--- config.mk ---
export PLATFORM = asap7
export DESIGN_NAME = stavka_c
export DESIGN_NICKNAME = d
export VERILOG_FILES = /design/src/rtl/stavka_c.sv
export SDC_FILE = /design/constraint.sdc
export NUM_CORES = 1
export LEC_CHECK = 0
export BUFFER_PORTS_ARGS = -buffer_cell BUFx4_ASAP7_75t_R
export CORE_MARGIN = 2.5
export CORE_UTILIZATION = 25
export CORNER = TC
export DETAILED_ROUTE_END_ITERATION = 16
export GPL_TIMING_DRIVEN = 0
export SYNTH_ARGS = -nofsm -noshare
export SYNTH_HDL_FRONTEND = slang
export SYNTH_SLANG_ARGS = --single-unit
export TNS_END_PERCENT = 20
--- constraint.sdc ---
# times in ps, capacitances in fF
create_clock -name clk -period 590 [get_ports clk]
set_clock_uncertainty 10 [all_clocks]
set_input_delay 29.5 -clock clk [delete_from_list [all_inputs] [get_ports clk]]
set_output_delay 29.5 -clock clk [all_outputs]
set_load 1 [all_outputs]
--- src/rtl/stavka_c.sv ---
// stavka_c: 4-bit registered shifter/doubler with an operation counter.
// One opcode per clock; data_out is fully registered.
module stavka_c #(
    parameter int WIDTH     = 4,
    parameter int CNT_WIDTH = 4
) (
    input  logic             clk,
    input  logic             rst_n,
    input  logic [WIDTH-1:0] data_in,
    input  logic [2:0]       control,
    output logic [WIDTH-1:0] data_out
);

    typedef enum logic [2:0] {
        OP_NOP  = 3'b000,
        OP_LOAD = 3'b001,
        OP_SHL  = 3'b010,
        OP_SHR  = 3'b011,
        OP_ROL  = 3'b100,
        OP_ROR  = 3'b101,
        OP_DBL  = 3'b110,
        OP_RDC  = 3'b111
    } op_t;

    op_t                  op;
    logic [WIDTH-1:0]     r;
    logic [WIDTH-1:0]     r_next;
    logic [CNT_WIDTH-1:0] cnt;
    logic                 cnt_inc;
    logic [WIDTH-1:0]     cnt_ext;

    assign op      = op_t'(control);
    assign cnt_ext = WIDTH'(cnt);

    always_comb begin
        r_next  = r;
        cnt_inc = 1'b1;
        unique case (op)
            OP_NOP:  cnt_inc = 1'b0;
            OP_LOAD: r_next = data_in;
            OP_SHL:  r_next = {r[WIDTH-2:0], 1'b0};
            OP_SHR:  r_next = {1'b0, r[WIDTH-1:1]};
            OP_ROL:  r_next = {r[WIDTH-2:0], r[WIDTH-1]};
            OP_ROR:  r_next = {r[0], r[WIDTH-1:1]};
            OP_DBL:  r_next = {data_in[WIDTH-2:0], 1'b0};
            OP_RDC:  cnt_inc = 1'b0;
            default: cnt_inc = 1'b0;
        endcase
    end

    // rst_n is active-high here; the name is historical
    always_ff @(posedge clk) begin
        if (rst_n) begin
            r        <= '0;
            cnt      <= '0;
            data_out <= '0;
        end else begin
            r        <= r_next;
            cnt      <= cnt + CNT_WIDTH'(cnt_inc);
            data_out <= (op == OP_RDC) ? cnt_ext : r_next;
        end
    end

endmodule

# Word level (Yosys, flattened, before mapping)
# Index checks and enable logic that the tools add are counted.
# word_totals
reg_bits,12
wordCells,16
output_inout_bits,4
# op_classes
reduce_logical,2
eq_ne,7
add_sub_neg,1
muxes,3
# ops
cell,count
case mux 4 bit (6 select lines),1
"equality test 3 bit, second input constant",4
"equality test 3 x 2 -> 1 bit, second input constant",2
adder 4 x 1 -> 4 bit,1
2-to-1 mux 4 bit,1
"equality test 3 x 1 -> 1 bit, second input constant",1
zero test 3 bit,1
OR reduction 2 bit,1
2-to-1 mux 1 bit,1

# Longest topological paths before layout
# Gate-level depths: netlist of run 1.
# depth
word_depth,4
ltp_mapped,8

# Least setup slack after synthesis of run 1
# No wires, ideal clock.
# synth_timing
path_kind,input to register
start,input control[2]
end,register cnt[3]
arrival_time_ps,230.3
setup_ps,15.9
stages,8
t_required_ps,564.1
slack_ps,333.7
path_cell_list,BUFx4f AND3x1 BUFx6f AO21x1 BUFx6f OR4x1 XOR2x2 AND2x4
# synth_between
elab_chain_len,4
elab_cells_between_ends,5
classes_between,1 x add/sub; 1 x eq/ne; 1 x mux; 2 x reduce/logical
# synth_lines
item,line_no,source
from (decl),10,"input logic [2:0] control,"
equality test 3 bit / zero test 3 bit (equally long branches),38,unique case (op)
OR reduction 2 bit (no source line) (*),n/a,
2-to-1 mux 1 bit (*),38,
adder 4 x 1 -> 4 bit (*),59,cnt <= cnt + CNT_WIDTH'(cnt_inc);
to (signal assigned),59,
to (decl),28,logic [CNT_WIDTH-1:0] cnt;
# Mark *: on every way between the ends. The rest lies on a longest branch, timed or not.
# A chain may end at the register's enable or synchronous reset.

# Worst setup path in the final report of run 1
# layout_timing
start,input control[0]
end,register cnt[3]
# The elaborated chain is that of the path after synthesis.

==> metrics.yaml, run 1 <==
rr_endpoint: "cnt[3]$_SDFF_PP0_"
nFillCells: 177
cp-start-kind: "input port"
wl_m3_um: 60
grt_overflow: 0
pwr-share-comb: 0.267
cap_violations: 0
dr_wl_m4_um: 25
hold_buffers: 0
htree_levels: 1
ff2ff_setup_slack_ps: 395
post-place-ws_ps: 322.3
period_share: 0.3771
internal_power_uw: 41.13
io_buffers: 10
synth_cell_types: 21
switchingPower_uw: 14.92
synth_ff_type: "DFFHQNx1"
syn_area_per_cell_sq_um: 0.1240
place_congestion: 0.4641
hold_end: "data_out[3]$_SDFF_PP0_"
hold_depth: 3
fin_tns_setup_ps: 0
ir_drop_mv: 0.7398
cts_tree: "done"
drive_above_1_share: 0.4043
wl_um: 170
path_max_fanout: 8
finalMaxSlewViolations: 0
stdcell_count: 138
async_reset_ff_frac: 0
netlist_instances: 81
avgRoutedWirePerCell_um: 1.232
antenna_left: 0
cts_setup_buffers: 0
critPathArrivalTime_ps: 240
synthesis.area_sq_um: 10.05
antenna_cells: 0
core_area_sq_um: 37.21
synth_nets: 90
start_util: 0.2700
synth_commonest_cells: "12 x DFFHQNx1, 12 x INVx1, 9 x NAND2x1"
outcome: "completed"
power.leakage_uw: 0.01031
vias_per_cell: 4.812
hold_class: "in -> reg"
p_sw_frac: 0.2661
fin_crit_ps: 222.5
grt_pass1_wl_um: 300
rsz0062_at_grt: "false"
insertion_delay_ps: 40
setup_viol: 0
vias: 664
syn2layout_area_growth_pct: 25.10
grtUsageTotal: 0.01809
setup_ws_ps: 367.5
path_class: "in -> reg"
die_area_sq_um: 128.6
cts_buffers: 3
power_density_nw_per_um2: 4461
yosys_warnings: 1
ios: 13
hold_violations: 0
synth_top_cell_area_share: 0.3483
synth_area_leaders: "DFFHQNx1 35%, NAND2x1 7.8%, OA21x2 7.1%"
yosys_register_bits: 12
seq_area_frac_synth: 0.3483
dp_cells: 135
grt_max_degree: 11
crit_required_ps: 608
power_frac_seq: 0.514
cp-end-kind: "flip-flop"
r2r_cells: 3
cts_resized: 0
cts.sinks: 12
drt-pass1-iter-count: 2
drtIter0Drc: 40
fin_nets: 105
top_layer_used: "M5"
clock_power_share: 0.219
hpwlAfterDp_um: 144.1
worstHoldStart: "rst_n"
post-route-drc-count: 0
die_h_um: 11.34
max_slew_margin: 0.7935
wl_m2_um: 79
clockBufferDepth: 2
clkTransAtPathRegs_ps: 19
r2r-start: "cnt[0]$_SDFF_PP0_"
placementRows: 22
grt_pass1_vias: 654
fmax_ghz: 4.494
cts-root-buf: "BUFx2"
yosysTopAreaCell: "DFFHQNx1"
die_w_um: 11.34
worst_pin_slew_ps: 66.10
worst max-delay path: stages:
cell and delay (ps):
BUFx4 23, AND3x1 19, BUFx6f 20, AO21x1 25, BUFx6f 22, OR4x1 44
XOR2x2 37, AND2x4 18
stage by stage:
step,power [uW],hold slack [ps],utilization,instance area [sq um]
2_1_floorplan,41.06,31.68,-,10.05
3_3_place_gp,44.70,59.17,0.3319,12.35
3_5_place_dp,44.82,58.72,0.3319,12.35
4_1_cts,56.51,13.62,0.3378,12.57
5_1_grt,58.34,12.92,0.3378,12.57
6_report,56.06,14.66,0.3378,12.57
routing by layer:
layer | vias up | GRT usage
M1 | 298 | -
M2 | 334 | 0.04087
M3 | 28 | 0.02568
M4 | 4 | 0.01820
M5 | 0 | 0.005545
M6 | 0 | 0
M7 | - | 0
flip-flops by register name, summed over array words and instances (netlist names):
| name | count |
|---|---|
| r | 4 |
| data_out | 4 |
| cnt | 4 |
logic make-up (layout without fill, tap and decap cells):
family                   count (synthesis)  count (layout)  synth area share
adder cells (fa/ha/maj)                  1               1           0.01306
AND/OR/NAND/NOR                         26              26            0.2337
flip-flops                              12              12            0.3483
XOR/XNOR                                 3               3           0.04790
AO/OA/AOI/OAI                           22              22            0.2424
buffers and inverters                   17              30            0.1147
cell type report:
class	instances	area, sq um	share of cell area
timing repair buffer	10	1.021	0.08121
sequential	12	3.499	0.2784
buffer	5	0.6269	0.04988
clock buffer	3	0.2187	0.01740
tap	44	1.283	0.1021
inverter	12	0.5249	0.04176
multi-input combinational	52	5.395	0.4292
how the worst max path moves through the flow:
stage / from / depth (start not counted) / endpoint / slack [ps]
global placement: control[0] / 8 / cnt[3]$_SDFF_PP0_ / 323
detailed placement: control[0] / 8 / cnt[3]$_SDFF_PP0_ / 322
CTS: control[0] / 8 / cnt[3]$_SDFF_PP0_ / 368
floorplan: control[2] / 8 / cnt[3]$_SDFF_PP0_ / 334
global route: control[0] / 8 / cnt[3]$_SDFF_PP0_ / 365
finish: control[0] / 8 / cnt[3]$_SDFF_PP0_ / 367
power by group through the flow:
| stage | clock, uW | sequential, uW | combinational, uW |
|---|---|---|---|
| after floorplan | 0 | 29.5 | 11.6 |
| final | 12.3 | 28.8 | 15.0 |
| after detailed placement | 0 | 29.7 | 15.1 |
| after CTS | 12.5 | 28.9 | 15.1 |
| after global placement | 0 | 29.7 | 15.0 |
| after global routing | 13.5 | 29.0 | 15.8 |
placed cells by master (no fill, tap or decap):
cell type / synthesis / routed
AND2x2: 3 / 3
AND2x4: 1 / 1
AND3x1: 7 / 7
AO21x1: 6 / 6
AO222x2: 1 / 1
AO32x1: 2 / 2
AOI221x1: 1 / 1
BUFx2: 1 / 4
BUFx4: 0 / 10
BUFx4f: 1 / 1
BUFx6f: 3 / 3
DFFHQNx1: 12 / 12
INVx1: 12 / 12
MAJx2: 1 / 1
NAND2x1: 9 / 9
NOR2x1: 4 / 4
OA211x2: 4 / 4
OA21x2: 7 / 7
OAI21x1: 1 / 1
OR3x1: 1 / 1
OR4x1: 1 / 1
XOR2x2: 3 / 3
Note: power is estimated with default switching activity, not from simulation.
==> run 2: changes to the inputs <==
Clock period 590 ps to 200 ps, I/O delays scaled along.
==> run 2 against run 1 <==
Against the previous run: cell count up 0.72%; hold slack worse by 9.3 ps; register-to-register slack worse by 390 ps; combinational power rose to 3.0 times the previous value; worst setup slack worse by 360 ps; total power rose to 3.0 times the previous value; non-clock buffer count up 1; sequential cell count unchanged; critical path depth unchanged; global-route usage about the same; clock-buffer cell count unchanged; critical path type unchanged; critical endpoint unchanged; highest routed layer unchanged.
==> metrics.yaml, run 2 (synthesis gave the netlist of run 1 again) <==
placementRows: 22  # unchanged
cp-end-kind: "flip-flop"
die_h_um: 11.34  # unchanged
io_buffers: 10  # unchanged
wl_um: 171  # +0.59%
die_area_sq_um: 128.6  # unchanged
ios: 13  # unchanged
worstHoldStart: "control[2]"
crit_required_ps: 219  # -388 ps
r2r_cells: 3  # unchanged
grt_max_degree: 11  # unchanged
cts_tree: "done"
place_congestion: 0.4594  # -1.0%
htree_levels: 1  # unchanged
final_area_sq_um: 12.90  # +2.7%
placed_cell_area_sq_um: 12.61  # +2.1%
die_w_um: 11.34  # unchanged
layout_common_cells: "12 x INVx1, 12 x DFFHQNx1, 10 x BUFx4, 9 x NAND2x1"
max_slew_margin: 0.7969  # +0.003409
outcome: "completed"
path_max_fanout: 8  # unchanged
hold_depth: 3  # unchanged
start_util: 0.2700  # unchanged
critPathArrivalTime_ps: 216  # -24 ps
stdcell_count: 139  # +0.72%
internal_power_uw: 123.1  # +200%
vias_per_cell: 4.928  # +2.4%
dp_cells: 135  # unchanged
cap_violations: 0  # unchanged
grt_overflow: 0  # unchanged
r2r-start: "cnt[0]$_SDFF_PP0_"
grt_pass1_vias: 650  # -0.61%
drive_above_1_share: 0.4105  # +0.006271
drt-pass1-iter-count: 3  # +1
reg.largest.list: "cnt x4, data_out x4, r x4"
post-place-ws_ps: -43.06  # -365.3 ps
hold_violations: 0  # unchanged
grtUsageTotal: 0.01777  # -0.0003251
grt_pass1_wl_um: 283  # -5.7%
fin_tns_setup_ps: 0  # unchanged
clock_power_share: 0.221  # +0.002
p_total_uw: 168.0  # +200%
worstSetupStartpoint: "control[0]"
cp-start-kind: "input port"
insertion_delay_ps: 41  # about the same
power.leakage_uw: 0.01085  # +5.3%
hpwlAfterDp_um: 140  # -2.8%
fin_crit_ps: 196.9
path_class: "in -> reg"
cts.sinks: 12  # unchanged
setup_ws_ps: 3.115  # -364.4 ps
cts-root-buf: "BUFx2"
vias: 685  # +3.2%
clkTransAtPathRegs_ps: 21  # +2 ps
cts_buffers: 3  # unchanged
avgRoutedWirePerCell_um: 1.230  # -0.14%
power_frac_seq: 0.507  # -0.007
ir_drop_mv: 2.749  # +270%
fin_nets: 106  # +0.95%
pwr-share-comb: 0.272  # +0.005
hold_class: "in -> reg"
setup_viol: 0  # unchanged
drtIter0Drc: 32  # -20%
period_share: 0.9844
cts_resized: 0  # unchanged
power_density_nw_per_um2: 13020  # +190%
syn2layout_area_growth_pct: 28.44
clockBufferDepth: 2  # unchanged
core_area_sq_um: 37.21  # unchanged
fmax_ghz: 5.079
finalMaxSlewViolations: 0  # unchanged
antenna_left: 0  # unchanged
switchingPower_uw: 44.91  # +200%
nFillCells: 175  # -1.1%
rsz0062_at_grt: "false"
antenna_cells: 0  # unchanged
post-route-drc-count: 0  # unchanged
p_sw_frac: 0.2674  # +0.001233
worst_pin_slew_ps: 65.01  # -1.091 ps
-- run 2: changes by cell type in the layout (fill, tap and decap cells not counted) --
| cell | delta |
|---|---|
| BUFx2 | +1 |
| BUFx6f | -1 |
| BUFx12f | +2 |
| BUFx4f | -1 |
-- run 2: area by class of cell --
cell class / instances / area [sq um] / share of cell area
Clock buffer: 3 / 0.2187 / 0.01695
Multi-Input combinational cell: 52 / 5.395 / 0.4181
Tap cell: 44 / 1.283 / 0.09944
Timing Repair Buffer: 11 / 1.094 / 0.08475
Sequential cell: 12 / 3.499 / 0.2712
Inverter: 12 / 0.5249 / 0.04068
Buffer: 5 / 0.8894 / 0.06893
-- run 2: per-layer routing --
layer	track usage	up-vias	share of wire	wire length [um]
M2	0.04120	359	0.46	78
M1	-	300	-	-
M7	0	-	0	0
M5	0.009459	0	0.029	5
M6	0	0	0	0
M3	0.02326	21	0.37	63
M4	0.01533	5	0.13	23
-- run 2: worst paths after layout --
path                             to  slack, ps
hold / removal      r[3]$_SDFF_PP0_          5
setup reg to reg  cnt[3]$_SDFF_PP0_          5
hold reg to reg     r[0]$_SDFF_PP0_         60
setup / recovery  cnt[3]$_SDFF_PP0_          3
-- run 2: stage by stage --
step | hold WS, ps | utilization
2_1_floorplan | 12.18 | -
3_3_place_gp | 40.73 | 0.3390
3_5_place_dp | 39.94 | 0.3390
4_1_cts | 4.455 | 0.3468
5_1_grt | 4.042 | 0.3468
6_report | 5.326 | 0.3468
-- run 2: repair_timing --
item                      CTS  global route
setup buffers               0             0
hold buffers                1             0
hold endpoints to repair    2             0
-- run 2: worst max-delay path, stage by stage --
cell and delay (ps):
BUFx4 23, AND3x1 18, BUFx6f 21, AO21x1 25
BUFx6f 22, OR4x1 41, XOR2x2 36, AND2x4 18
-- run 2: power groups by stage --
stage | logic, uW | clock network [uW] | registers [uW]
2_1_floorplan | 35.6 | 0 | 87.0
4_1_cts | 46.3 | 37.7 | 85.1
3_3_place_gp | 45.6 | 0 | 87.7
6_report | 45.7 | 37.2 | 85.1
5_1_grt | 48.2 | 39.8 | 85.5
3_5_place_dp | 46.0 | 0 | 87.6
==> run 3: changes to the inputs <==
Settings changed: BUFFER_PORTS_ARGS -buffer_cell BUFx4_ASAP7_75t_R to not set, DONT_BUFFER_PORTS set to 1.
==> run 3 against run 2 <==
Against the previous run: via count increased by 5.7%; global-route usage about the same; hold slack got worse by 2.1 ps; routed wire length increased by 8.8%; cell count unchanged; core utilization decreased by 0.55 points; die area unchanged; cell area decreased by 1.6%; register-to-register slack about the same; sequential cell count unchanged; sequential share of layout area increased by 0.44 points; critical path type is now reg -> reg; largest power group unchanged.
==> metrics.yaml, run 3 (synthesis gave the netlist of run 1 again) <==
htree_levels: 1  # unchanged
hpwlAfterDp_um: 146.9  # +4.9%
critPathSlowestCell: "DFFHQNx1"
nFillCells: 174  # -0.57%
cpLargestDelayFamily: "compound AO/OA/AOI/OAI gates"
r2r-start: "r[2]$_SDFF_PP0_"
clockBufferDepth: 2  # unchanged
path_max_fanout: 3  # -5
crit_required_ps: 227  # +7 ps
cts_tree: "done"
io_buffers: 0  # -10
start_util: 0.2700  # unchanged
antenna_cells: 0  # unchanged
multi_input_area_sq_um: 5.395  # unchanged
antenna_left: 0  # unchanged
grt_pass1_wl_um: 294  # +3.9%
worst_pin_slew_ps: 66.40  # +1.396 ps
post-route-util: 0.3413  # -0.005486
ios: 13  # unchanged
layout_common_cells: "12 x INVx1, 12 x DFFHQNx1, 11 x BUFx2, 9 x NAND2x1"
cp-end-kind: "flip-flop"
outcome: "completed"
die_area_sq_um: 128.6  # unchanged
power.leakage_uw: 0.01048  # -3.4%
syn2layout_area_growth_pct: 26.41
ir_drop_mv: 2.964  # +7.8%
avgRoutedWirePerCell_um: 1.338  # +8.8%
fin_nets: 105  # -0.94%
clock_power_share: 0.268  # +0.047
placed_cell_area_sq_um: 11.59  # -8.1%
cts-root-buf: "BUFx2"
worstHoldStart: "data_in[0]"
clkTransAtPathRegs_ps: 23  # +2 ps
place_congestion: 0.4571  # -0.50%
insertion_delay_ps: 41  # about the same
post-route-drc-count: 0  # unchanged
vias_per_cell: 5.209  # +5.7%
wl_um: 186  # +8.8%
regArea_sq_um: 3.499  # unchanged
worstSetupStartpoint: "r[2]$_SDFF_PP0_"
core_area_sq_um: 37.21  # unchanged
path_class: "reg -> reg"
drtIter0Drc: 23  # -28%
switchingPower_uw: 46.56  # +3.7%
cp-start-kind: "flip-flop"
period_share: 0.9679  # -0.01651
grt_overflow: 0  # unchanged
hold_violations: 0  # unchanged
grt_pass1_vias: 665  # +2.3%
path_buf_inv: 1  # -2
max_slew_margin: 0.7925  # -0.004362
internal_power_uw: 130.3  # +5.9%
p_sw_frac: 0.2632  # -0.004123
cts_buffers: 3  # unchanged
rsz0062_at_grt: "false"
cap_violations: 0  # unchanged
drive_above_1_share: 0.4105  # unchanged
power_frac_seq: 0.477  # -0.030
vias: 724  # +5.7%
pwr-share-comb: 0.255  # -0.017
crit_chain: "INVx1 -> MAJx2 -> AO222x2 -> AO32x1"
cts_resized: 0  # unchanged
grt_max_degree: 11  # unchanged
fmax_ghz: 5.166  # +1.7%
grtUsageTotal: 0.01804  # +0.0002731
slowest_delay_ps: 67  # +25 ps
critPathArrivalTime_ps: 220  # +4 ps
drt-pass1-iter-count: 2  # -1
die_w_um: 11.34  # unchanged
reg.largest.list: "cnt x4, data_out x4, r x4"
placementRows: 22  # unchanged
cts.sinks: 12  # unchanged
setup_viol: 0  # unchanged
timing.hold.ws_ps: 3.261  # -2.064 ps
die_h_um: 11.34  # unchanged
fin_crit_ps: 193.6  # -3.303 ps
finalMaxSlewViolations: 0  # unchanged
power_density_nw_per_um2: 13930  # +7.0%
final_area_sq_um: 12.70  # -1.6%
hold_class: "in -> reg"
==> run 3: cell count changes in the layout (fill, tap and decap cells not counted) <==
cell | before | now
BUFx4 | 10 | 0
BUFx2 | 5 | 11
BUFx3 | 0 | 3
BUFx4f | 0 | 1
==> run 3: metal layers <==
metal / vias to the layer above / GRT usage / wire length (um) / share of wire
M7: - / 0 / 0 / 0
M6: 0 / 0 / 0 / 0
M5: 0 / 0.005871 / 3 / 0.016
M4: 6 / 0.01660 / 26 / 0.14
M3: 32 / 0.02592 / 72 / 0.39
M2: 387 / 0.04145 / 83 / 0.45
M1: 299 / - / - / -
==> run 3: timing repair <==
action | 4_1_cts | 5_1_grt
setup buffers | 0 | 3
hold buffers | 7 | 0
hold endpoints to repair | 10 | 0
setup endpoints to repair | 0 | 1
==> run 3: power by group through the flow <==
stage / combinational [uW] / sequential, uW / clock (uW)
floorplan: 35.6 / 87.0 / 0
global placement: 38.1 / 87.7 / 0
detailed placement: 38.6 / 87.7 / 0
CTS: 41.4 / 85.1 / 48.5
global route: 47.1 / 84.8 / 50.5
finish: 45.1 / 84.4 / 47.4
==> run 3: through the flow <==
| step | setup TNS [ps] | setup WS, ps | instances | total power (uW) |
|---|---|---|---|---|
| floorplan | -38.13 | -28.40 | 81 | 122.6 |
| global placement | -58.23 | -34.82 | 125 | 125.8 |
| detailed placement | -64.46 | -37.73 | 125 | 126.4 |
| CTS | 0 | 2.088 | 136 | 174.9 |
| global route | 0 | 3.893 | 139 | 182.4 |
| finish | 0 | 6.418 | 139 | 176.9 |
==> run 3: path summary, 6_finish.rpt <==
kind / endpoint / slack, ps / depth (start not counted)
max: data_out[3]$_SDFF_PP0_ / 6 / 4
max reg2reg: data_out[3]$_SDFF_PP0_ / 6 / 4
min reg2reg: r[0]$_SDFF_PP0_ / 59 / 2
min: r[0]$_SDFF_PP0_ / 3 / 4
==> run 3: cell type report <==
class / instances / share of cell area
Buffer: 5 / 0.07003
Inverter: 12 / 0.04133
Timing Repair Buffer: 10 / 0.06085
Multi-Input combinational cell: 52 / 0.4248
Sequential cell: 12 / 0.2755
Tap cell: 44 / 0.1010
Clock buffer: 4 / 0.02641
==> run 3: worst min-delay path: stages <==
cell      delay (ps)
INVx1              5
AND3x1            23
AOI221x1          14
AND3x1            18
